==> config.mk <==
export PLATFORM = asap7
export DESIGN_NAME = output_port_arbiter
export DESIGN_NICKNAME = d
export VERILOG_FILES = /design/src/rtl/output_port_arbiter.sv
export SDC_FILE = /design/constraint.sdc
export NUM_CORES = 1
export LEC_CHECK = 0
export ABC_AREA = 1
export BUFFER_PORTS_ARGS = -buffer_cell BUFx4_ASAP7_75t_R
export CORE_MARGIN = 0.5
export CORE_UTILIZATION = 53
export CORNER = TC
export DETAILED_ROUTE_END_ITERATION = 12
export GPL_ROUTABILITY_DRIVEN = 0
export GPL_TIMING_DRIVEN = 1
export HOLD_SLACK_MARGIN = 8.0
export PLACE_DENSITY = 0.8
export SYNTH_ARGS = -nofsm -noshare
export SYNTH_HDL_FRONTEND = slang
export SYNTH_SLANG_ARGS = --single-unit
export TNS_END_PERCENT = 5
==> constraint.sdc <==
# times in ps, capacitances in fF
create_clock -name clk -period 590 [get_ports clk]
set_input_delay 88.5 -clock clk [delete_from_list [all_inputs] [get_ports clk]]
set_output_delay 88.5 -clock clk [all_outputs]
set_load 2 [all_outputs]
==> src/rtl/output_port_arbiter.sv <==
// Round-robin, packet-hold arbiter for one crossbar output port.
// Optional stall timeout release is built when ARB_TIMEOUT_EN is defined.
`timescale 1ns/1ps
module output_port_arbiter #(
  parameter int N_IN    = 16,
  parameter int TIMEOUT = 64
) (
  input  logic                    clk,
  input  logic                    rst,
  input  logic [N_IN-1:0]         req,
  input  logic [N_IN-1:0]         flit_valid,
  input  logic [N_IN-1:0]         flit_last,
  input  logic                    out_ready,
  output logic [N_IN-1:0]         grant,
  output logic [$clog2(N_IN)-1:0] grant_idx,
  output logic                    busy,
  output logic                    xfer,
  output logic                    timeout_evt
);

  localparam int IW = $clog2(N_IN);

  typedef enum logic {
    IDLE,
    HOLD
  } state_t;

  state_t         state, state_nx;
  logic [IW-1:0]  ptr, ptr_nx;
  logic [N_IN-1:0] grant_nx;
  logic [IW-1:0]  idx_nx;
  logic           tevt_nx;
  logic           found;
  logic [IW-1:0]  winner;
  logic [IW-1:0]  cand;
  logic           tail;
  logic           stall_hit;

  assign xfer = |(grant & flit_valid) & out_ready;
  assign tail = |(grant & flit_valid & flit_last) & out_ready;
  assign busy = |grant;

  // Search upward from the slot after the last winner, wrapping.
  always_comb begin
    found  = 1'b0;
    winner = ptr;
    cand   = ptr;
    for (int k = 1; k <= N_IN; k++) begin
      cand = ptr + IW'(k);
      if (!found && req[cand]) begin
        found  = 1'b1;
        winner = cand;
      end
    end
  end

`ifdef ARB_TIMEOUT_EN
  localparam int CW = $clog2(TIMEOUT + 1);

  logic [CW-1:0] stall_cnt;

  always_ff @(posedge clk) begin
    if (rst) begin
      stall_cnt <= '0;
    end else if (state == IDLE || xfer) begin
      stall_cnt <= '0;
    end else begin
      stall_cnt <= stall_cnt + 1'b1;
    end
  end

  assign stall_hit = (stall_cnt == CW'(TIMEOUT));
`else
  logic unused_timeout;

  assign unused_timeout = |TIMEOUT;
  assign stall_hit      = 1'b0;
`endif

  always_comb begin
    state_nx = state;
    grant_nx = grant;
    idx_nx   = grant_idx;
    ptr_nx   = ptr;
    tevt_nx  = 1'b0;
    unique case (state)
      IDLE: begin
        if (found) begin
          state_nx         = HOLD;
          grant_nx         = '0;
          grant_nx[winner] = 1'b1;
          idx_nx           = winner;
          ptr_nx           = winner;
        end
      end
      HOLD: begin
        if (tail) begin
          state_nx = IDLE;
          grant_nx = '0;
        end else if (stall_hit) begin
          state_nx = IDLE;
          grant_nx = '0;
          tevt_nx  = 1'b1;
        end
      end
      default: begin
        state_nx = IDLE;
        grant_nx = '0;
      end
    endcase
  end

  always_ff @(posedge clk) begin
    if (rst) begin
      state       <= IDLE;
      grant       <= '0;
      grant_idx   <= '0;
      ptr         <= '1;
      timeout_evt <= 1'b0;
    end else begin
      state       <= state_nx;
      grant       <= grant_nx;
      grant_idx   <= idx_nx;
      ptr         <= ptr_nx;
      timeout_evt <= tevt_nx;
    end
  end

endmodule

==> flow_metrics.py, run 1 <==
metrics = {
    "status": {
        "status": "finished, final reports clean",
    },
    "placement": {
        "placed_area_um2": 69.2,
        "dp.final_hpwl_um": 1140,
        "port_buffers": 72,
    },
    "cells_and_area": {
        "diodes": 0,
        "drive_above_1_share_pct": 36.8,
        "final_net_count": 712,
        "fin_area_um2": 71.9,
        "area_growth_pct": 22.7,
        "utilization_pct": 67.2,
    },
    "sta": {
        "relSlewSlack_pct": 71.8,
        "final-setup-viol-count": 0,
        "worstMarginPinSlew_ps": 90.3,
        "finalSetupTns_ps": 0,
        "clock_skew_ps": 4.82,
        "slew_violations": 0,
        "period_share_pct": 99.7,
        "rsz0062_at_grt": "yes",
        "whs_ps": 66.7,
        "max_freq_ghz": 1.70,
        "hold_viol": 0,
        "fin_crit_ps": 588,
    },
    "global_route": {
        "grt_overflow": 0,
        "grt_start_max_net_pins": 22,
        "grtUsageTotal_pct": 12.0,
        "grt_pass1_vias": 4700,
        "grt_pass1_wl_um": 2150,
    },
    "synth": {
        "synth_area_per_cell_um2": 0.106,
        "syn-instance-count": 552,
        "synth_top_area_share_pct": 12.4,
        "syn-num-nets": 603,
        "synthFlopType": "DFFHQNx1",
        "synth_common_cells": "INVx1 (82), NAND2x1 (77), AOI21x1 (60), OAI21x1 (52), NOR2x1 (44)",
        "synth_area_leaders": "DFFHQNx1 (12%), AOI21x1 (12%), NAND2x1 (12%), OAI21x1 (10%), NOR2x1 (6.6%)",
        "ys_ff_latch": 25,
        "synthMostInstantiatedCell": "INVx1",
        "synth.distinct_cells": 37,
        "seq_area_frac_synth_pct": 12.4,
        "synth.largest_area_cell": "DFFHQNx1",
        "async_reset_ff_share_pct": 0,
        "ys_warn_count": 1,
        "syn-cell-area_um2": 58.6,
    },
    "drt": {
        "m3_length_um": 668,
        "wirelength_um": 1300,
        "wire_per_inst_um": 1.76,
        "vias": 5043,
        "drt_iter0_drc": 54,
        "vias_per_cell": 6.85,
        "dr.pass1.iters": 3,
        "routed-wl-m4_um": 108,
        "wl_m2_um": 491,
        "drc_errors": 0,
        "postRouteAntennaNets": 0,
    },
    "setup_path": {
        "crit_path_end_kind": "flop",
        "cp_max_fo": 10,
        "worst_ep_arrival_time_ps": 622,
        "start_kind": "flop",
        "cp.required_ps": 624,
        "crit_type": "flop to flop",
    },
    "cts": {
        "root_buffer": "BUFx2",
        "ctsHtreeMaxLevel": 1,
        "cts_buffers": 3,
        "cts_buffer_depth": 2,
        "clock_sinks": 25,
        "insertion_delay_ps": 50,
        "cts_tree": "built",
        "clkTransAtPathRegs_ps": 41,
    },
    "floorplanning": {
        "dieArea_um2": 133,
        "start_util_pct": 54.8,
        "core_area_um2": 107,
        "die_w_um": 11.5,
        "num_rows": 38,
        "io_pins": 74,
        "die_h_um": 11.5,
    },
    "job": {
        "maxCapViolCount": 0,
    },
    "worst_hold_path": {
        "hold_class": "flop to flop",
    },
}
==> cell type report <==
| type | count | area (um^2) |
|---|---|---|
| Fill cell | 574 | 35.1 |
| Sequential cell | 25 | 7.29 |
| Multi-Input combinational cell | 420 | 46.0 |
| Clock buffer | 4 | 0.292 |
| Tie cell | 1 | 0.0437 |
| Inverter | 90 | 4.18 |
| Tap cell | 76 | 2.22 |
| Timing Repair Buffer | 120 | 11.8 |
==> cell families after synthesis <==
logic type | Yosys count | share of synthesized area, %
AND/OR/NAND/NOR | 225 | 40.0
AO/OA/AOI/OAI | 184 | 34.9
buffers and inverters | 106 | 9.61
flip-flops | 25 | 12.4
XOR/XNOR | 11 | 3.01
other | 1 | 0.0747
==> worst paths after layout <==
| check | cells past startpoint | slack (ps) | from | to |
|---|---|---|---|---|
| max reg2reg | 23 | 2 | ptr[0] | grant[9] |
| min | 2 | 67 | grant_idx[1] | grant_idx[1] |
| min reg2reg | 2 | 67 | grant_idx[1] | grant_idx[1] |
| max | 23 | 2 | ptr[0] | grant[9] |
==> placed cells by master (no fill, tap or decap), types with 9 or more instances in the layout <==
cell and count:
AND2x2 42, AO21x1 33, AOI21x1 60, BUFx3 41, BUFx4 72, DFFHQNx1 25
INVx1 77, INVx2 11, NAND2x1 74, NAND3x1 11, NOR2x1 42, NOR2x2 10
NOR3x1 9, OA21x2 24, OAI21x1 52, XOR2x2 9
==> sequential cells by signal, indices dropped and copies added, names as in the netlist <==
name	cells
grant	16
state	1
grant_idx	4
ptr	4
==> metal layers <==
layer,vias to the layer above,track usage [%],part of all wire (%)
M7,-,0,0
M5,0,2.01,2.2
M2,2672,27.9,38
M1,2026,-,-
M6,0,0,0
M3,292,25.7,52
M4,53,2.13,8.3
==> stage by stage <==
stage	setup WS, ps	instances
final	1.86	736
after global routing	-17.1	736
after CTS	-1.22	729
after detailed placement	-11.0	711
after global placement	-2.35	711
after floorplan	-13.2	552
==> timing repair <==
action | 4_1_cts | 5_1_grt
hold buffers | 0 | 0
gates resized for setup | 5 | 8
setup endpoints to repair | 16 | 22
pin swaps | 6 | 11
cloned | 1 | 0
setup buffers | 13 | 7
==> worst max-delay path, cell delays in order (launching register included) <==
cell and delay (ps):
DFFHQNx1 65, BUFx3 22, BUFx2 30, AND2x2 28
OA21x2 25, OA21x2 22, INVx1 8, NAND2x1 15
AND2x2 27, INVx1 16, NAND2x1 22, INVx1 29
NAND3x2 26, NOR3x2 21, NAND3x2 38, NOR2x2 30
BUFx3 28, NOR2x1 12, OAI21x1 13, AOI21x1 15
OAI21x1 22, NOR2x2 24, NAND2x1 14, AOI21x1 14
Power of run 1 is not shown: default switching activity piles up to over one toggle a cycle in this logic, so the estimate is an artifact.
==> inputs of run 2 (changes only) <==
ABC_AREA = not set   (was 1)
CORE_UTILIZATION = 49   (was 53)
PLACE_DENSITY = 0.75   (was 0.8)
==> flow_metrics.py, run 2 <==
metrics = {
    "status": {
        "status": "finished, final reports clean",
    },
    "synth": {
        "seq_area_frac_synth_pct": 13.6,
        "syn-instance-count": 470,
        "synth_compound_area_share_pct": 39.3,
        "synth.distinct_cells": 46,
        "ys_ff_latch": 25,
        "synth_common_cells": "INVx1 (44), OR3x1 (40), AND2x2 (33), OA211x2 (33), NAND2x1 (28)",
        "synth_comb_area_leader": "compound AO/OA/AOI/OAI gates",
        "yosys.area_share.simple_pct": 33.4,
        "syn-num-nets": 521,
        "synthFlopType": "DFFHQNx1",
        "async_reset_ff_share_pct": 0,
        "synth_area_leaders": "DFFHQNx1 (14%), OA211x2 (7.2%), OR3x1 (6.5%), AND2x2 (5.4%), OA21x2 (5.1%)",
        "synth_top_area_share_pct": 13.6,
        "synthMostInstantiatedCell": "INVx1",
        "ys_warn_count": 1,
        "synth_area_per_cell_um2": 0.114,
        "syn-cell-area_um2": 53.6,
        "synth.largest_area_cell": "DFFHQNx1",
        "synth_xor_area_share_pct": 5.11,
        "synthAdderAreaFrac_pct": 0,
    },
    "setup_path": {
        "crit_path_end_kind": "flop",
        "critical_path.slowest_cell": "DFFHQNx2",
        "r2r-start": "ptr[1]",
        "path_cells": "BUFx6f, XNOR2x2, OA21x2, AO33x2, OR3x1, AOI221x1, AND4x2, BUFx3, AND4x1, AO221x2, XNOR2x2, OR3x1, OAI22x1",
        "worstReg2RegEnd": "grant[1]",
        "slowest_delay_ps": 87,
        "worst_ep_arrival_time_ps": 616,
        "rrSetupSlack_ps": 11,
        "crit_type": "flop to flop",
        "start_kind": "flop",
        "cp_max_fo": 8,
        "rr_worst_depth": 13,
        "cp.required_ps": 627,
    },
    "floorplanning": {
        "io_pins": 74,
        "die_h_um": 11.5,
        "core_area_um2": 106,
        "dieArea_um2": 131,
        "start_util_pct": 50.4,
        "die_w_um": 11.5,
        "num_rows": 38,
    },
    "cells_and_area": {
        "area_growth_pct": 19.8,
        "drive_above_1_share_pct": 44.8,
        "diodes": 0,
        "layout_commonest_cell": "BUFx4",
        "regMostFlops": "grant",
        "largest_reg_flops": 16,
        "mostFrequentLayoutCells": "BUFx4 (72), INVx1 (44), OR3x1 (40)",
        "fin_area_um2": 64.2,
        "largest_registers": "grant: 16 flops, grant_idx: 4 flops, ptr: 4 flops",
        "final_net_count": 606,
        "utilization_pct": 60.4,
    },
    "global_route": {
        "grt_pass1_wl_um": 2180,
        "grt_pass1_vias": 4546,
        "grt_overflow": 0,
        "grt_start_max_net_pins": 27,
        "grtUsageTotal_pct": 12.4,
    },
    "sta": {
        "relSlewSlack_pct": 66.9,
        "fin_crit_ps": 579,
        "period_share_pct": 98.2,
        "max_freq_ghz": 1.73,
        "clock_skew_ps": 5.62,
        "hold_viol": 0,
        "final-setup-viol-count": 0,
        "worstMarginPinSlew_ps": 106,
        "slew_violations": 0,
    },
    "placement": {
        "port_buffers": 72,
        "dp.final_hpwl_um": 1150,
        "placed_area_um2": 63.2,
    },
    "cts": {
        "clock_sinks": 25,
        "cts_tree": "built",
        "cts_buffer_depth": 2,
        "root_buffer": "BUFx2",
        "cts_buffers": 3,
        "clkTransAtPathRegs_ps": 49,
        "insertion_delay_ps": 53,
        "ctsHtreeMaxLevel": 1,
    },
    "drt": {
        "vias_per_cell": 8.10,
        "vias": 5102,
        "wirelength_um": 1380,
        "drt_iter0_drc": 117,
        "postRouteAntennaNets": 0,
        "wire_per_inst_um": 2.20,
        "dr.pass1.iters": 3,
        "drc_errors": 0,
    },
    "worst_hold_path": {
        "worstHoldStart": "rst",
        "min_to": "grant_idx[0]",
        "whs_path_depth": 2,
        "hold_class": "input pin to flop",
    },
    "job": {
        "maxCapViolCount": 0,
    },
}
-- run 2: worst max-delay path by stage --
stage	start	to	slack (ps)	cells after the start
floorplan	ptr[0]	grant[0]	60	14
global route	ptr[1]	grant[11]	-0.4	14
detailed placement	ptr[1]	grant[11]	9	13
finish	ptr[1]	grant[1]	11	13
CTS	ptr[1]	grant[11]	9	13
global placement	ptr[1]	grant[3]	11	13
-- run 2: through the flow --
step / hold WS [ps] / worst slack, ps / instances / setup TNS (ps)
2_1_floorplan: 52.9 / 60.1 / 470 / 0
3_3_place_gp: 55.9 / 11.0 / 621 / 0
3_5_place_dp: 57.1 / 9.12 / 621 / 0
4_1_cts: 47.9 / 8.59 / 627 / 0
5_1_grt: 47.4 / -0.381 / 630 / -0.381
6_report: 48.5 / 10.9 / 630 / 0
-- run 2: layout make-up --
cell class                      count  area (um^2)
Fill cell                         599         42.2
Multi-Input combinational cell    374         41.7
Timing Repair Buffer              104         10.6
Sequential cell                    25         7.32
Tap cell                           76         2.22
Inverter                           46         2.06
Clock buffer                        3        0.219
Clock inverter                      1        0.117
Tie cell                            1       0.0437
-- run 2: logic make-up after synthesis --
logic type	after synthesis
buf+inv	70
flops	25
simple gates	186
xor+xnor	17
other cells	1
compound gates	171
-- run 2: layer usage --
metal,routed length (um),global-route usage (%)
M3,665,24.2
M4,172,1.96
M6,3,0
M2,509,31.7
M7,0,0
M5,32,1.99
-- run 2: critical path, delay by kind of cell (launching register included) --
kind / cells / cell delay [ps]
AND/OR/NAND/NOR: 4 / 165
flip-flops: 1 / 87
buffers and inverters: 2 / 61
XOR/XNOR: 2 / 94
AO/OA/AOI/OAI: 5 / 150
-- run 2: what timing repair did --
action	in CTS	in global routing
setup buffers	2	3
pin swaps	0	0
hold buffers	0	0
resized for setup	0	4
setup endpoints to repair	4	6
Power of run 2 is left out for the same reason.
==> inputs of run 3 (changes only) <==
CORE_MARGIN = 1.5   (was 0.5)
==> flow_metrics.py, run 3 (synthesis gave the netlist of run 2 again) <==
metrics = {
    "status": {
        "status": "complete, but fails checks",
        "violations": "setup timing",
    },
    "setup_path": {
        "start_kind": "flop",
        "worst_ep_arrival_time_ps": 628,
        "startpoint": "ptr[1]",
        "crit_type": "flop to flop",
        "r2r-start": "ptr[1]",
        "cp.required_ps": 626,
        "cp_max_fo": 57,
        "crit_path_end_kind": "flop",
    },
    "sta": {
        "fin_crit_ps": 592,
        "period_share_pct": 100,
        "slew_violations": 0,
        "final-setup-viol-count": 2,
        "max_freq_ghz": 1.69,
        "relSlewSlack_pct": 66.8,
        "finalSetupTns_ps": -2.05,
        "clock_skew_ps": 5.68,
        "rsz0062_at_grt": "yes",
        "fin_ws_ps": -1.96,
        "hold_viol": 0,
        "worstMarginPinSlew_ps": 106,
    },
    "drt": {
        "drt_iter0_drc": 151,
        "wire_per_inst_um": 2.26,
        "wirelength_um": 1410,
        "drc_errors": 0,
        "postRouteAntennaNets": 0,
        "vias": 5007,
        "vias_per_cell": 8.06,
        "dr.pass1.iters": 4,
    },
    "cts": {
        "holdBufCountCts": 0,
        "root_buffer": "BUFx2",
        "cts_tree": "built",
        "cts_buffer_depth": 2,
        "cts_buffers": 3,
        "clkTransAtPathRegs_ps": 42,
        "clock_sinks": 25,
        "ctsHtreeMaxLevel": 1,
        "insertion_delay_ps": 52,
    },
    "cells_and_area": {
        "n_fill_cell": 573,
        "diodes": 0,
        "fin_area_um2": 64.4,
        "layout.cells.non_filler": 621,
        "final_net_count": 597,
        "regMostFlops": "grant",
        "mostFrequentLayoutCells": "BUFx4 (72), INVx1 (44), OR3x1 (40)",
        "largest_registers": "grant: 16 flops, grant_idx: 4 flops, ptr: 4 flops",
        "drive_above_1_share_pct": 44.4,
        "area_growth_pct": 20.2,
        "layout_commonest_cell": "BUFx4",
        "largest_reg_flops": 16,
    },
    "global_route": {
        "grt_pass1_wl_um": 2190,
        "grt_overflow": 0,
        "grt_pass1_vias": 4379,
        "grtUsageTotal_pct": 9.04,
        "grt_start_max_net_pins": 58,
    },
    "floorplanning": {
        "die_w_um": 13.5,
        "num_rows": 38,
        "die_h_um": 13.5,
        "io_pins": 74,
        "core_area_um2": 107,
        "dieArea_um2": 181,
        "start_util_pct": 50.1,
    },
    "worst_hold_path": {
        "worstHoldStart": "rst",
        "hold_class": "input pin to flop",
    },
    "placement": {
        "placed_area_um2": 62.8,
        "dp_slack_ps": 11.2,
        "port_buffers": 72,
        "place_inst": 615,
        "dp.final_hpwl_um": 1160,
    },
    "job": {
        "maxCapViolCount": 0,
    },
}
-- run 3: worst paths after layout --
check                                    end  slack, ps  cells after the start
worst max-delay path                grant[3]         -2                     14
worst min-delay path            grant_idx[0]         53                      2
worst max register to register      grant[3]         -2                     14
worst min register to register      grant[2]         55                      1
-- run 3: cell type report --
type                            count  area, um^2  area share (%)
Clock buffer                        4       0.656            1.02
Inverter                           46        2.07            3.21
Multi-Input combinational cell    374        42.3            65.6
Sequential cell                    25        7.30            11.3
Tap cell                           76        2.22            3.44
Tie cell                            1      0.0437          0.0679
Timing Repair Buffer               95        9.86            15.3
-- run 3: routing by layer --
| metal | routed length, um | share of wire, % | GRT usage [%] |
|---|---|---|---|
| M7 | 0 | 0 | 0 |
| M6 | 0 | 0 | 0 |
| M5 | 21 | 1.5 | 0.790 |
| M4 | 187 | 13 | 2.17 |
| M3 | 652 | 46 | 17.5 |
| M2 | 545 | 39 | 23.1 |
-- run 3: critical path, cell delays in order, from the launching register on --
cell and delay (ps):
DFFHQNx2 75, BUFx16f 32, OR3x1 51, NAND2x2 18
BUFx3 27, OA21x2 32, AO21x1 36, AND4x2 59
BUFx3 33, NAND2x1 16, OR4x1 43, AND2x2 26
AO21x1 45, OR3x1 41, OAI22x1 16
-- run 3: metrics by stage --
stage | util [%] | hold WS [ps]
after floorplan | - | 52.9
after global placement | 58.8 | 56.0
after detailed placement | 58.8 | 57.1
after CTS | 59.4 | 51.5
after global routing | 60.3 | 49.8
final | 60.3 | 52.9
-- run 3: timing repair --
item                                    in CTS  in global routing
endpoints found under the setup margin       0                 18
setup buffers                                0                  2
resized for setup                            0                 11
Power of run 3 is left out for the same reason.
